## src/rtl/execute_muldiv_sequencer.sv

```systemverilog
// execute_muldiv_sequencer
//   Iterative RV32M multiply/divide unit for the execute stage. The unit
//   produces one result bit per cycle: shift-add for multiply and restoring
//   division for divide. While the result is pending, it stalls the front of
//   the pipeline. Divide-by-zero and signed overflow finish in one cycle.
//
// Ports
//   clk        rising-edge clock
//   reset      asynchronous active-low reset
//   start      execute stage holds a valid M-extension instruction
//   kill       execute instruction is flushed (priority over start)
//   hold       external pipeline stall; keeps DONE (and Result) in place
//   MulDivOpE  funct3 of the M op
//   SrcA/SrcB  forwarded rs1/rs2 values, sampled in the start cycle only
//   stall      combinational freeze request to fetch/decode/execute
//   busy       sequencer is iterating (CALC)
//   valid      Result is available this cycle (DONE)
//   Result     final result, meaningful while valid
module execute_muldiv_sequencer #(
  parameter int DATA_WIDTH = 32
) (
  input  logic                  clk,
  input  logic                  reset,
  input  logic                  start,
  input  logic                  kill,
  input  logic                  hold,
  input  logic [2:0]            MulDivOpE,
  input  logic [DATA_WIDTH-1:0] SrcA,
  input  logic [DATA_WIDTH-1:0] SrcB,
  output logic                  stall,
  output logic                  busy,
  output logic                  valid,
  output logic [DATA_WIDTH-1:0] Result
);

  localparam int DW = DATA_WIDTH;
  localparam int CW = $clog2(DW);
  localparam logic [CW-1:0] LAST   = CW'(DW - 1);
  localparam logic [DW-1:0] ALL1   = '1;
  localparam logic [DW-1:0] MINNEG = {1'b1, {(DW-1){1'b0}}};

  typedef enum logic [1:0] {IDLE, CALC, DONE} state_t;

  state_t        r_state, w_state_n;
  logic [CW-1:0] r_count;
  logic [2:0]    r_op;
  logic          r_neg;     // final result is negated
  logic [DW-1:0] r_opnd;    // multiplicand (mul) or divisor (div) magnitude
  logic [DW-1:0] r_hi;      // product high half / partial remainder
  logic [DW-1:0] r_lo;      // multiplier -> product low half / dividend -> quotient

  // ---------------- decode of the incoming op (IDLE) ----------------
  logic          w_is_div, w_a_sgn, w_b_sgn, w_sa, w_sb, w_neg;
  logic          w_div0, w_ovf, w_special, w_go;
  logic [DW-1:0] w_abs_a, w_abs_b, w_spec_res;

  always_comb begin
    w_is_div = MulDivOpE[2];
    // mul: A signed unless MULHU; B signed for MUL/MULH. div: signed when funct3[0]==0.
    w_a_sgn  = w_is_div ? ~MulDivOpE[0] : ~(MulDivOpE[1] & MulDivOpE[0]);
    w_b_sgn  = w_is_div ? ~MulDivOpE[0] : ~MulDivOpE[1];
    w_sa     = w_a_sgn & SrcA[DW-1];
    w_sb     = w_b_sgn & SrcB[DW-1];
    w_abs_a  = w_sa ? (~SrcA + 1'b1) : SrcA;
    w_abs_b  = w_sb ? (~SrcB + 1'b1) : SrcB;
    // Remainder follows the dividend; everything else follows the sign XOR.
    w_neg    = (w_is_div & MulDivOpE[1]) ? w_sa : (w_sa ^ w_sb);
    w_div0   = w_is_div & (SrcB == '0);
    w_ovf    = w_is_div & ~MulDivOpE[0] & (SrcA == MINNEG) & (SrcB == ALL1);
    w_special = w_div0 | w_ovf;
    if (w_div0) w_spec_res = MulDivOpE[1] ? SrcA : ALL1;
    else        w_spec_res = MulDivOpE[1] ? '0   : MINNEG;
    w_go     = start & ~kill;
  end

  // ---------------- one iteration (CALC) ----------------
  logic [DW:0]     w_sum, w_shift;
  logic [DW-1:0]   w_diff, w_hi_n, w_lo_n, w_quo, w_rem, w_div_res, w_mul_res, w_final;
  logic            w_ge;
  logic [2*DW-1:0] w_prod, w_prod_s;

  always_comb begin
    // Multiply: conditional add into the high half, then shift {carry,hi,lo} right.
    w_sum   = {1'b0, r_hi} + {1'b0, (r_lo[0] ? r_opnd : '0)};
    // Divide: shift next dividend bit into the remainder, and subtract if it fits.
    w_shift = {r_hi, r_lo[DW-1]};
    w_ge    = (w_shift >= {1'b0, r_opnd});
    w_diff  = w_shift[DW-1:0] - r_opnd;   // exact whenever w_ge
    if (r_op[2]) begin
      w_hi_n = w_ge ? w_diff : w_shift[DW-1:0];
      w_lo_n = {r_lo[DW-2:0], w_ge};
    end else begin
      w_hi_n = w_sum[DW:1];
      w_lo_n = {w_sum[0], r_lo[DW-1:1]};
    end
    w_prod    = {w_hi_n, w_lo_n};
    w_prod_s  = r_neg ? (~w_prod + 1'b1) : w_prod;
    w_mul_res = (r_op[1:0] == 2'b00) ? w_prod_s[DW-1:0] : w_prod_s[2*DW-1:DW];
    w_quo     = w_lo_n;
    w_rem     = w_hi_n;
    w_div_res = r_op[1] ? w_rem : w_quo;
    if (r_op[2]) w_final = r_neg ? (~w_div_res + 1'b1) : w_div_res;
    else         w_final = w_mul_res;
  end

  // ---------------- FSM ----------------
  always_ff @(posedge clk or negedge reset) begin
    if (!reset) r_state <= IDLE;
    else        r_state <= w_state_n;
  end

  always_comb begin
    w_state_n = r_state;
    case (r_state)
      IDLE: if (w_go) w_state_n = w_special ? DONE : CALC;
      CALC: begin
        if (kill)                  w_state_n = IDLE;
        else if (r_count == LAST)  w_state_n = DONE;
      end
      DONE: if (kill || !hold)     w_state_n = IDLE;
      default:                     w_state_n = IDLE;
    endcase
  end

  // ---------------- datapath ----------------
  always_ff @(posedge clk or negedge reset) begin
    if (!reset) begin
      r_count <= '0;
      r_op    <= '0;
      r_neg   <= 1'b0;
      r_opnd  <= '0;
      r_hi    <= '0;
      r_lo    <= '0;
      Result  <= '0;
    end else begin
      case (r_state)
        IDLE: if (w_go) begin
          if (w_special) begin
            Result <= w_spec_res;
          end else begin
            r_op    <= MulDivOpE;
            r_neg   <= w_neg;
            r_count <= '0;
            r_hi    <= '0;
            r_opnd  <= w_is_div ? w_abs_b : w_abs_a;
            r_lo    <= w_is_div ? w_abs_a : w_abs_b;
          end
        end
        CALC: if (!kill) begin
          r_hi    <= w_hi_n;
          r_lo    <= w_lo_n;
          r_count <= r_count + CW'(1);
          if (r_count == LAST) Result <= w_final;
        end
        default: ;
      endcase
    end
  end

  assign busy  = (r_state == CALC);
  assign valid = (r_state == DONE);
  assign stall = start & ~kill & (r_state != DONE);

endmodule

```

## config.mk

```make
export PLATFORM = ihp-sg13g2
export DESIGN_NAME = execute_muldiv_sequencer
export DESIGN_NICKNAME = d
export VERILOG_FILES = /design/src/rtl/execute_muldiv_sequencer.sv
export SDC_FILE = /design/constraint.sdc
export NUM_CORES = 1
export LEC_CHECK = 0
export BUFFER_PORTS_ARGS = -buffer_cell sg13g2_buf_2
export CORE_MARGIN = 18
export CORE_UTILIZATION = 40
export DETAILED_ROUTE_END_ITERATION = 6
export MAX_ROUTING_LAYER = Metal4
export SYNTH_ARGS = -nofsm -noshare
export SYNTH_HDL_FRONTEND = slang
export SYNTH_SLANG_ARGS = --single-unit
```

## constraint.sdc

```tcl
create_clock -name clk -period 3.4 [get_ports clk]
set_input_delay 0.17 -clock clk [delete_from_list [all_inputs] [get_ports clk]]
set_output_delay 0.17 -clock clk [all_outputs]
set_load 0.02 [all_outputs]
```

==> results.sh, run 1 <==
export IMPL_syn_nets=2978
export IMPL_finalSetupViolations=7
export IMPL_yosys_area_top_type="dfrbpq_1"
export IMPL_cts_tree="done"
export IMPL_path_class="reg2reg"
export IMPL_first_iter_violations=1690
export IMPL_cp_top_family="compound AO/OA/AOI/OAI gates"
export IMPL_min_period_over_period=1.02
export IMPL_cp_required_ns=3.57
export IMPL_syn_inst=2906
export IMPL_synthSimpleGateAreaFrac=0.309
export IMPL_synthTopCellsByArea="dfrbpq_1 20%, o21ai_1 9.0%, nand2_1 7.7%"
export IMPL_synthMuxAreaShare=0.0653
export IMPL_outcome="finished with violations"
export IMPL_taps=0
export IMPL_ys_warn_count=1
export IMPL_layout_drive_gt1_share=0.107
export IMPL_clk_pin_slew_ns=0.02
export IMPL_finalWeightedCongestion=0.682
export IMPL_netlist_area_sq_mm=0.0346
export IMPL_htreeDepth=5
export IMPL_initial_core_util=0.405
export IMPL_rr_startpoint="r_opnd[13]"
export IMPL_grtUsageTotal=0.149
export IMPL_synthMostInstantiatedCell="nand2_1"
export IMPL_first_pass_iters=5
export IMPL_die_x_um=330
export IMPL_ys_flop_type="dfrbpq_1"
export IMPL_vias=22200
export IMPL_routed_via_density=6.74
export IMPL_vdd_drop_max_v=0.0115
export IMPL_relSlewSlack=0.858
export IMPL_cp_max_fo=7
export IMPL_crit_top_cell="buf_2"
export IMPL_cts_sinks=139
export IMPL_root_buffer="buf_16"
export IMPL_gr_total_overflow=0
export IMPL_drv_fanout=1
export IMPL_ys_seq_elements=139
export IMPL_postCtsHoldBufs=0
export IMPL_routedWlPerCell_um=28.3
export IMPL_final_max_slew_violation_count=0
export IMPL_rsz0062_at_grt="true"
export IMPL_synth_compound_area_share=0.213
export IMPL_synthXorXnorAreaFrac=0.0779
export IMPL_ys_seq_area_frac=0.197
export IMPL_slowest_delay_ns=0.22
export IMPL_setup_worst_path_start_class="register"
export IMPL_rrSetupSlack_ns=-0.08
export IMPL_rows=77
export IMPL_dieArea_sq_mm=0.109
export IMPL_antenna_found_initial=0
export IMPL_grt_pass1_wl_um=141000
export IMPL_layout_setup_ws_ns=-0.0813
export IMPL_leakage_uw=3.10
export IMPL_cts_buffers=49
export IMPL_postSynthAreaPerCell_sq_um=11.9
export IMPL_ant_nets=0
export IMPL_grt_pass1_vias=21100
export IMPL_ctsLongestPathBuffers=3
export IMPL_drc=0
export IMPL_dp_hpwl_um=76300
export IMPL_crit_path_start="r_opnd[13]"
export IMPL_powerDensity_mw_per_mm2=460
export IMPL_synth_comb_area_leader="simple AND/OR/NAND/NOR gates"
export IMPL_hold_slack_ns=0.0840
export IMPL_grt_max_degree=17
export IMPL_synth_common_cells="368 x nand2_1, 342 x o21ai_1, 256 x nor2_1"
export IMPL_finalWirelength_um=93100
export IMPL_clock_latency_ns=0.30
export IMPL_io_buffer_count=106
export IMPL_arrival_ns=3.66
export IMPL_crit_slowest_cell="a221oi_1"
export IMPL_tightestPinTransition_ns=0.355
export IMPL_cap_viol_max_count=0
export IMPL_clock_skew_ns=0.00582
export IMPL_fmax_mhz=287
export IMPL_final_nets=3356
export IMPL_area_growth_pct=12.5
export IMPL_place_ws_ns=-0.239
export IMPL_worst_path_buf_inv=8
export IMPL_violations="max-fanout violations, negative setup slack"
export IMPL_synth_cell_types=45
export IMPL_fp_dieH_um=330
export IMPL_antenna_cells=0
export IMPL_ios=107
export IMPL_finalHoldViolCount=0
export IMPL_period_needed_ns=3.48
export IMPL_holdCritPathClass="in2async"
export IMPL_synth_top_area_frac=0.197
export IMPL_core_sq_mm=0.0855
export IMPL_endpoint_kind="register"
logic make-up after synthesis:
logic type / count (synthesis)
buf+inv: 504
flops: 139
simple gates: 1220
xor+xnor: 186
compound gates: 734
mux: 123
registers in the layout, summed over array words and instances (netlist names):
signal and cells:
r_count 5, r_op 3, r_opnd 32, r_lo 32, r_neg 1, r_state 2
Result 32, r_hi 32
layout make-up:
class	instances	area, sq um
Fill cell	5369	46500
Multi-Input combinational cell	2263	23300
Sequential cell	139	6830
Timing Repair Buffer	722	6010
Clock buffer	49	2220
Inverter	109	604
Clock inverter	11	59.9
layout by cell type, fill, tap and decap left out, types with 20 or more instances in the layout:
cell type / instances
buf_1: 523
nand2b_1: 77
a221oi_1: 72
and2_1: 49
inv_1: 114
nand2_1: 367
nor2_1: 254
a22oi_1: 68
dfrbpq_1: 128
a21o_1: 43
or2_1: 45
a21oi_1: 188
nor4_1: 28
xnor2_1: 131
buf_2: 166
mux2_1: 116
buf_16: 51
nor2b_1: 40
nor3_1: 80
nand3_1: 92
and3_1: 20
nand4_1: 45
xor2_1: 55
o21ai_1: 342
path summary, 6_finish.rpt:
kind | end | cells past startpoint
worst max-delay path | Result[25] | 26
worst min-delay path | r_count[4] | 1
worst max register to register | Result[25] | 26
worst min register to register | Result[10] | 2
max in group asynchronous | r_hi[5] | 5
min in group clk | r_op[0] | 3
worst reg2reg max path, stage by stage (launching register included):
cell and delay [ns]:
dfrbpq_1 0.19, buf_1 0.12, buf_2 0.12, nor2b_1 0.08, nor3_1 0.15, a221oi_1 0.20
buf_1 0.12, o21ai_1 0.05, a21oi_1 0.06, a221oi_1 0.22, buf_8 0.16, buf_2 0.09
a21o_1 0.10, nand4_1 0.11, xnor2_1 0.13, o21ai_1 0.11, buf_2 0.12, buf_1 0.08
a21oi_1 0.08, buf_2 0.10, or2_1 0.13, nor4_2 0.21, nor2_1 0.08, xnor2_1 0.11
a22oi_1 0.17, o21ai_1 0.12, mux2_1 0.13
timing repair:
item / in CTS / in global routing
resized for setup: 18 / 57
pin swaps: 44 / 72
setup buffers: 32 / 35
endpoints found under the hold margin: 0 / 0
endpoints found under the setup margin: 13 / 22
stage by stage:
stage	total power [uW]	instances	cell area [sq um]	TNS (ns)	utilization
3_5_place_dp	14300	3168	35900	-1.52	0.420
2_1_floorplan	11700	2906	34600	0	-
5_1_grt	19100	3293	39000	-3.65	0.456
4_1_cts	17400	3259	38500	0	0.450
6_report	17900	3293	39000	-0.379	0.456
3_3_place_gp	14000	3168	35900	-1.05	0.420
where the power goes:
| part | internal [uW] | switching [uW] | total (uW) |
|---|---|---|---|
| Combinational | 4630 | 7010 | 11600 |
| Clock | 2090 | 773 | 2870 |
| Sequential | 3010 | 414 | 3420 |
| Total | 9730 | 8200 | 17900 |
metal layers:
layer	track usage	vias up	routed length [um]
Metal5	-	-	0
Metal4	0.0106	0	7420
Metal3	0.175	1099	42300
Metal2	0.256	10300	43300
Metal1	-	10800	-
No activity file was read; power rests on OpenSTA's default activity.
==> run 2: changes to the inputs <==
Settings changed: ABC_AREA set to 1.
==> run 2 against run 1 <==
The run still ends with max-fanout violations, negative setup slack unresolved. Combinational power down 14%. Power down 13%. Clock skew up 0.0053 ns. Cell area down 0.90%. First-iteration DRC count up 20%. Fmax down 24%. Sequential power up 2%. Area after synthesis down 18%. Core utilization up 9.4 points. Non-clock buffer count up 485. Count of clock-buffer cells in the layout unchanged. Critical path type unchanged. Highest routed layer unchanged.
==> results.sh, run 2 <==
export IMPL_outcome="finished with violations"
export IMPL_violations="max-fanout violations, negative setup slack"
export IMPL_rows=70
export IMPL_totalPowerFinal_uw=15600
export IMPL_wl_metal3_um=37600
export IMPL_clk_pin_slew_ns=0.03
export IMPL_cp_max_fo=5
export IMPL_taps=0
export IMPL_drc=0
export IMPL_cts_tree="done"
export IMPL_root_buffer="buf_8"
export IMPL_ant_nets=0
export IMPL_clock_latency_ns=0.38
export IMPL_io_buffer_count=106
export IMPL_ios=107
export IMPL_ys_seq_elements=139
export IMPL_grt_pass1_wl_um=133000
export IMPL_synth_common_cells="319 x nand2_1, 278 x inv_1, 272 x o21ai_1"
export IMPL_synth_cell_types=39
export IMPL_crit_slowest_cell="dfrbpq_2"
export IMPL_final_max_slew_violation_count=0
export IMPL_slowest_delay_ns=0.19
export IMPL_initial_core_util=0.402
export IMPL_tightestPinTransition_ns=0.458
export IMPL_gr_total_overflow=0
export IMPL_rsz0062_at_grt="true"
export IMPL_ys_flop_type="dfrbpq_1"
export IMPL_drv_fanout=1
export IMPL_fmax_mhz=220
export IMPL_holdCritPathClass="in2reg"
export IMPL_ctsLongestPathBuffers=3
export IMPL_yosys_area_top_type="dfrbpq_1"
export IMPL_routed_via_density=6.13
export IMPL_nFillCells=3898
export IMPL_setup_worst_path_start_class="register"
export IMPL_endpoint_kind="register"
export IMPL_hold_start="kill"
export IMPL_multi_input_area_sq_mm=0.0177
export IMPL_routedWlPerCell_um=25.8
export IMPL_first_pass_iters=5
export IMPL_vias=21500
export IMPL_postSynthAreaPerCell_sq_um=11.5
export IMPL_core_sq_mm=0.0702
export IMPL_topRoutingLayerUsed="Metal4"
export IMPL_period_needed_ns=4.55
export IMPL_ys_warn_count=1
export IMPL_vdd_drop_max_v=0.0125
export IMPL_finalHoldViolCount=0
export IMPL_antenna_cells=0
export IMPL_whs_path_depth=3
export IMPL_place_inst=3028
export IMPL_dieArea_sq_mm=0.0910
export IMPL_seq_area_sq_mm=0.00681
export IMPL_syn_inst=2460
export IMPL_cp_required_ns=3.66
export IMPL_place_area_sq_mm=0.0319
export IMPL_synthMostInstantiatedCell="nand2_1"
export IMPL_die_x_um=302
export IMPL_grtUsageTotal=0.172
export IMPL_r2r_cells=50
export IMPL_final_nets=3579
export IMPL_dp_hpwl_um=64500
export IMPL_syn_nets=2532
export IMPL_powerDensity_mw_per_mm2=403
export IMPL_htreeDepth=5
export IMPL_netlist_area_sq_mm=0.0282
export IMPL_wl_metal4_um=11600
export IMPL_final_cell_mix="963 x buf_1, 272 x o21ai_1, 263 x inv_1, 246 x nand2_1, 219 x a21oi_1"
export IMPL_leakage_uw=2.27
export IMPL_synth_top_area_frac=0.241
export IMPL_wl_metal2_um=41600
export IMPL_fp_dieH_um=302
export IMPL_grt_pass1_vias=19900
export IMPL_r2r_end="Result[28]"
export IMPL_crit_top_cell="buf_1"
export IMPL_fin_cells=3516
export IMPL_first_iter_violations=2027
export IMPL_clock_skew_ns=0.0111
export IMPL_finalWirelength_um=90800
export IMPL_holdPathEnd="r_state[1]"
export IMPL_grt_max_degree=17
export IMPL_layout_commonest_cell="buf_1"
export IMPL_cts_buffers=49
export IMPL_utilization=0.550
export IMPL_ys_seq_area_frac=0.241
export IMPL_arrival_ns=4.81
export IMPL_rrSetupSlack_ns=-1.15
export IMPL_rr_startpoint="r_opnd[1]"
export IMPL_antenna_found_initial=0
export IMPL_relSlewSlack=0.817
export IMPL_finalSetupViolations=137
export IMPL_tns_ns=-45.65
export IMPL_cts_sinks=139
export IMPL_finalWeightedCongestion=0.713
export IMPL_final_area_sq_mm=0.0386
export IMPL_path_class="reg2reg"
export IMPL_layout_drive_gt1_share=0.179
export IMPL_synthTopCellsByArea="dfrbpq_1 24%, o21ai_1 8.7%, nand2_1 8.2%"
export IMPL_cap_viol_max_count=0
export IMPL_min_period_over_period=1.34
export IMPL_layout_setup_ws_ns=-1.15
export IMPL_area_growth_pct=36.8
[run 2: how the worst max path moves through the flow]
stage	from	to	slack [ns]	depth (start not counted)
finish	r_opnd[1]	Result[28]	-1.15	50
global route	r_opnd[1]	Result[28]	-1.43	50
CTS	r_opnd[0]	Result[29]	-0.73	54
detailed placement	r_opnd[0]	Result[24]	-0.84	52
global placement	r_opnd[0]	Result[24]	-0.83	51
floorplan	r_hi[0]	Result[30]	-0.50	55
[run 2: metrics by stage]
stage / hold slack [ns] / setup slack [ns]
2_1_floorplan: 0.267 / -0.500
3_3_place_gp: 0.278 / -0.827
3_5_place_dp: 0.285 / -0.836
4_1_cts: 0.00426 / -0.727
5_1_grt: 0.0117 / -1.43
6_report: 0.0196 / -1.15
[run 2: area by class of cell]
| cell class | count | share of cell area |
|---|---|---|
| Timing Repair Buffer | 1207 | 0.278 |
| Clock inverter | 11 | 0.00155 |
| Multi-Input combinational cell | 1817 | 0.459 |
| Clock buffer | 49 | 0.0389 |
| Sequential cell | 139 | 0.176 |
| Inverter | 293 | 0.0459 |
[run 2: kinds of logic (layout without fill, tap and decap cells)]
family                    after synthesis  after routing  share of synthesized area
AOI/OAI and AO/OA                     651            651                      0.226
xor gates and xnor gates              122            122                     0.0627
buffers and inverters                 504           1560                      0.156
DFF                                   139            139                      0.241
and+or+nand+nor                      1044           1044                      0.314
[run 2: report_power, final]
group	switching, uW	internal (uW)
Combinational	5770	4250
Clock	656	1410
Sequential	323	3160
Total	6750	8810
[run 2: critical path, delay by kind of cell (launching register included)]
kind,cells,cell delay (ns)
buffers and inverters,29,2.14
DFF,1,0.19
AOI/OAI and AO/OA,6,0.62
and+or+nand+nor,14,1.34
xor gates and xnor gates,1,0.10
[run 2: metal layers]
metal / vias up / global-route usage
Metal1: 10300 / -
Metal2: 9695 / 0.307
Metal3: 1600 / 0.185
Metal4: 0 / 0.0203
Metal5: - / -
[run 2: repair_timing]
action / CTS / global route
resized for setup: 91 / 251
hold endpoints to repair: 2 / 0
hold buffers: 2 / 0
setup endpoints to repair: 139 / 139
pin swaps: 38 / 102
setup buffers: 396 / 134
==> run 3: changes to the inputs <==
Settings changed: BUFFER_PORTS_ARGS -buffer_cell sg13g2_buf_2 to unset, CORE_ASPECT_RATIO set to 1.5, DONT_BUFFER_PORTS set to 1.
==> run 3 against run 2 <==
The run ends with negative hold slack, max-fanout violations, negative setup slack unresolved. Critical path type unchanged. Sequential power rose by 5%. Clock skew rose by 0.0045 ns. Critical endpoint is now Result[30]. Global-route usage rose by 1.3 points. Final cell count rose by 1.5%. Clock power rose by 41%. Largest power group unchanged.
==> results.sh, run 3 (same netlist as run 2, synthesis figures left out) <==
export IMPL_outcome="finished with violations"
export IMPL_violations="negative hold slack, max-fanout violations, negative setup slack"
export IMPL_setup_worst_path_start_class="register"
export IMPL_layout_drive_gt1_share=0.137
export IMPL_p_switching_uw=6690
export IMPL_clock_latency_ns=0.31
export IMPL_place_area_sq_mm=0.0308
export IMPL_finalSetupViolations=139
export IMPL_dieArea_sq_mm=0.0914
export IMPL_layout_setup_ws_ns=-1.49
export IMPL_switching_share=0.424
export IMPL_worst_path_buf_inv=28
export IMPL_clk_pin_slew_ns=0.02
export IMPL_die_x_um=253
export IMPL_core_sq_mm=0.0696
export IMPL_path_class="reg2reg"
export IMPL_holdCritPathClass="in2async"
export IMPL_wl_metal4_um=16400
export IMPL_initial_core_util=0.406
export IMPL_area_growth_pct=39.4
export IMPL_power_frac_seq=0.231
export IMPL_grtUsageTotal=0.185
export IMPL_place_ws_ns=-1.04
export IMPL_finalHoldViolCount=4
export IMPL_drc=0
export IMPL_p_comb_frac=0.585
export IMPL_antenna_cells=0
export IMPL_drv_fanout=1
export IMPL_rr_startpoint="r_opnd[1]"
export IMPL_nFillCells=3682
export IMPL_grt_pass1_vias=20900
export IMPL_final_area_sq_mm=0.0394
export IMPL_relSlewSlack=0.838
export IMPL_antenna_found_initial=0
export IMPL_rows=85
export IMPL_final_max_slew_violation_count=0
export IMPL_final_cell_mix="1143 x buf_1, 272 x o21ai_1, 260 x inv_1, 248 x nand2_1, 226 x a21oi_1"
export IMPL_first_iter_violations=2307
export IMPL_cap_viol_max_count=0
export IMPL_crit_slowest_cell="dfrbpq_2"
export IMPL_final_nets=3630
export IMPL_leakage_uw=2.21
export IMPL_fmax_mhz=205
export IMPL_cts_sinks=139
export IMPL_crit_path_start="r_opnd[1]"
export IMPL_ant_nets=0
export IMPL_fp_dieH_um=361
export IMPL_root_buffer="buf_16"
export IMPL_layout_commonest_cell="buf_1"
export IMPL_cts_tree="done"
export IMPL_ctsLongestPathBuffers=3
export IMPL_crit_top_cell="buf_1"
export IMPL_ios=107
export IMPL_powerDensity_mw_per_mm2=401
export IMPL_cp_required_ns=3.58
export IMPL_arrival_ns=5.06
export IMPL_topRoutingLayerUsed="Metal4"
export IMPL_routed_via_density=6.41
export IMPL_p_int_uw=9100
export IMPL_cp_top_family="buffers and inverters"
export IMPL_vdd_drop_max_v=0.0303
export IMPL_tns_ns=-103.43
export IMPL_first_pass_iters=7
export IMPL_taps=0
export IMPL_dp_hpwl_um=59700
export IMPL_wl_metal3_um=36600
export IMPL_hold_slack_ns=-0.00824
export IMPL_htreeDepth=5
export IMPL_cts_buffers=49
export IMPL_cp_max_fo=5
export IMPL_endpoint_kind="register"
export IMPL_min_period_over_period=1.44
export IMPL_finalWeightedCongestion=0.666
export IMPL_rsz0062_at_grt="true"
export IMPL_finalWirelength_um=97600
export IMPL_slowest_delay_ns=0.19
export IMPL_clkPwrFrac=0.184
export IMPL_gr_total_overflow=0
export IMPL_grt_pass1_wl_um=144000
export IMPL_grt_max_degree=140
export IMPL_clock_skew_ns=0.0156
export IMPL_io_buffer_count=0
export IMPL_tightestPinTransition_ns=0.405
export IMPL_period_needed_ns=4.89
export IMPL_wl_metal2_um=44600
export IMPL_routedWlPerCell_um=27.4
export IMPL_vias=22800
run 3: cell count changes in the layout (fill, tap and decap cells not counted), moves of 7 or more:
cell	before	now
buf_2	159	37
a21oi_1	219	226
buf_8	78	40
buf_1	963	1143
buf_16	38	71
a21oi_2	52	45
run 3: worst paths after layout:
kind	cells after the start	slack, ns	to
min	0	-0.008	Result[5]
max	52	-1.49	Result[30]
min reg2reg	2	0.29	r_hi[26]
max in group asynchronous	1	3.00	Result[3]
max reg2reg	52	-1.49	Result[30]
min in group clk	2	-0.01	r_op[1]
run 3: what timing repair did:
item                                   CTS  global route
setup endpoints to repair              139           139
hold buffers                             3             2
setup buffers                          630           115
resized for setup                      123           176
pin swaps                               87           121
cloned                                   0             0
endpoints found under the hold margin    2             1
run 3: area by class of cell:
cell class                      instances  area [sq um]  area share
Clock inverter                         11          59.9     0.00152
Clock buffer                           49          2220      0.0565
Multi-Input combinational cell       1817         17700       0.449
Sequential cell                       139          6820       0.173
Timing Repair Buffer                 1258         10800       0.275
Inverter                              293          1790      0.0453
run 3: stage by stage:
stage | util | instances | power, uW
2_1_floorplan | - | 2460 | 8730
3_3_place_gp | 0.443 | 2895 | 10700
3_5_place_dp | 0.443 | 2895 | 10900
4_1_cts | 0.546 | 3546 | 14700
5_1_grt | 0.566 | 3567 | 16800
6_report | 0.566 | 3567 | 15800
run 3: power by group through the flow:
stage | clock network, uW | registers (uW) | logic [uW]
floorplan | 0 | 3460 | 5270
global placement | 0 | 3610 | 7090
detailed placement | 0 | 3620 | 7250
CTS | 2870 | 3620 | 8170
global route | 2980 | 3700 | 10100
finish | 2910 | 3640 | 9240
run 3: routing by layer:
layer   global-route usage  vias up
Metal1                   -    10300
Metal2               0.339    10400
Metal3               0.176     2129
Metal4              0.0413        0
Metal5                   -        -
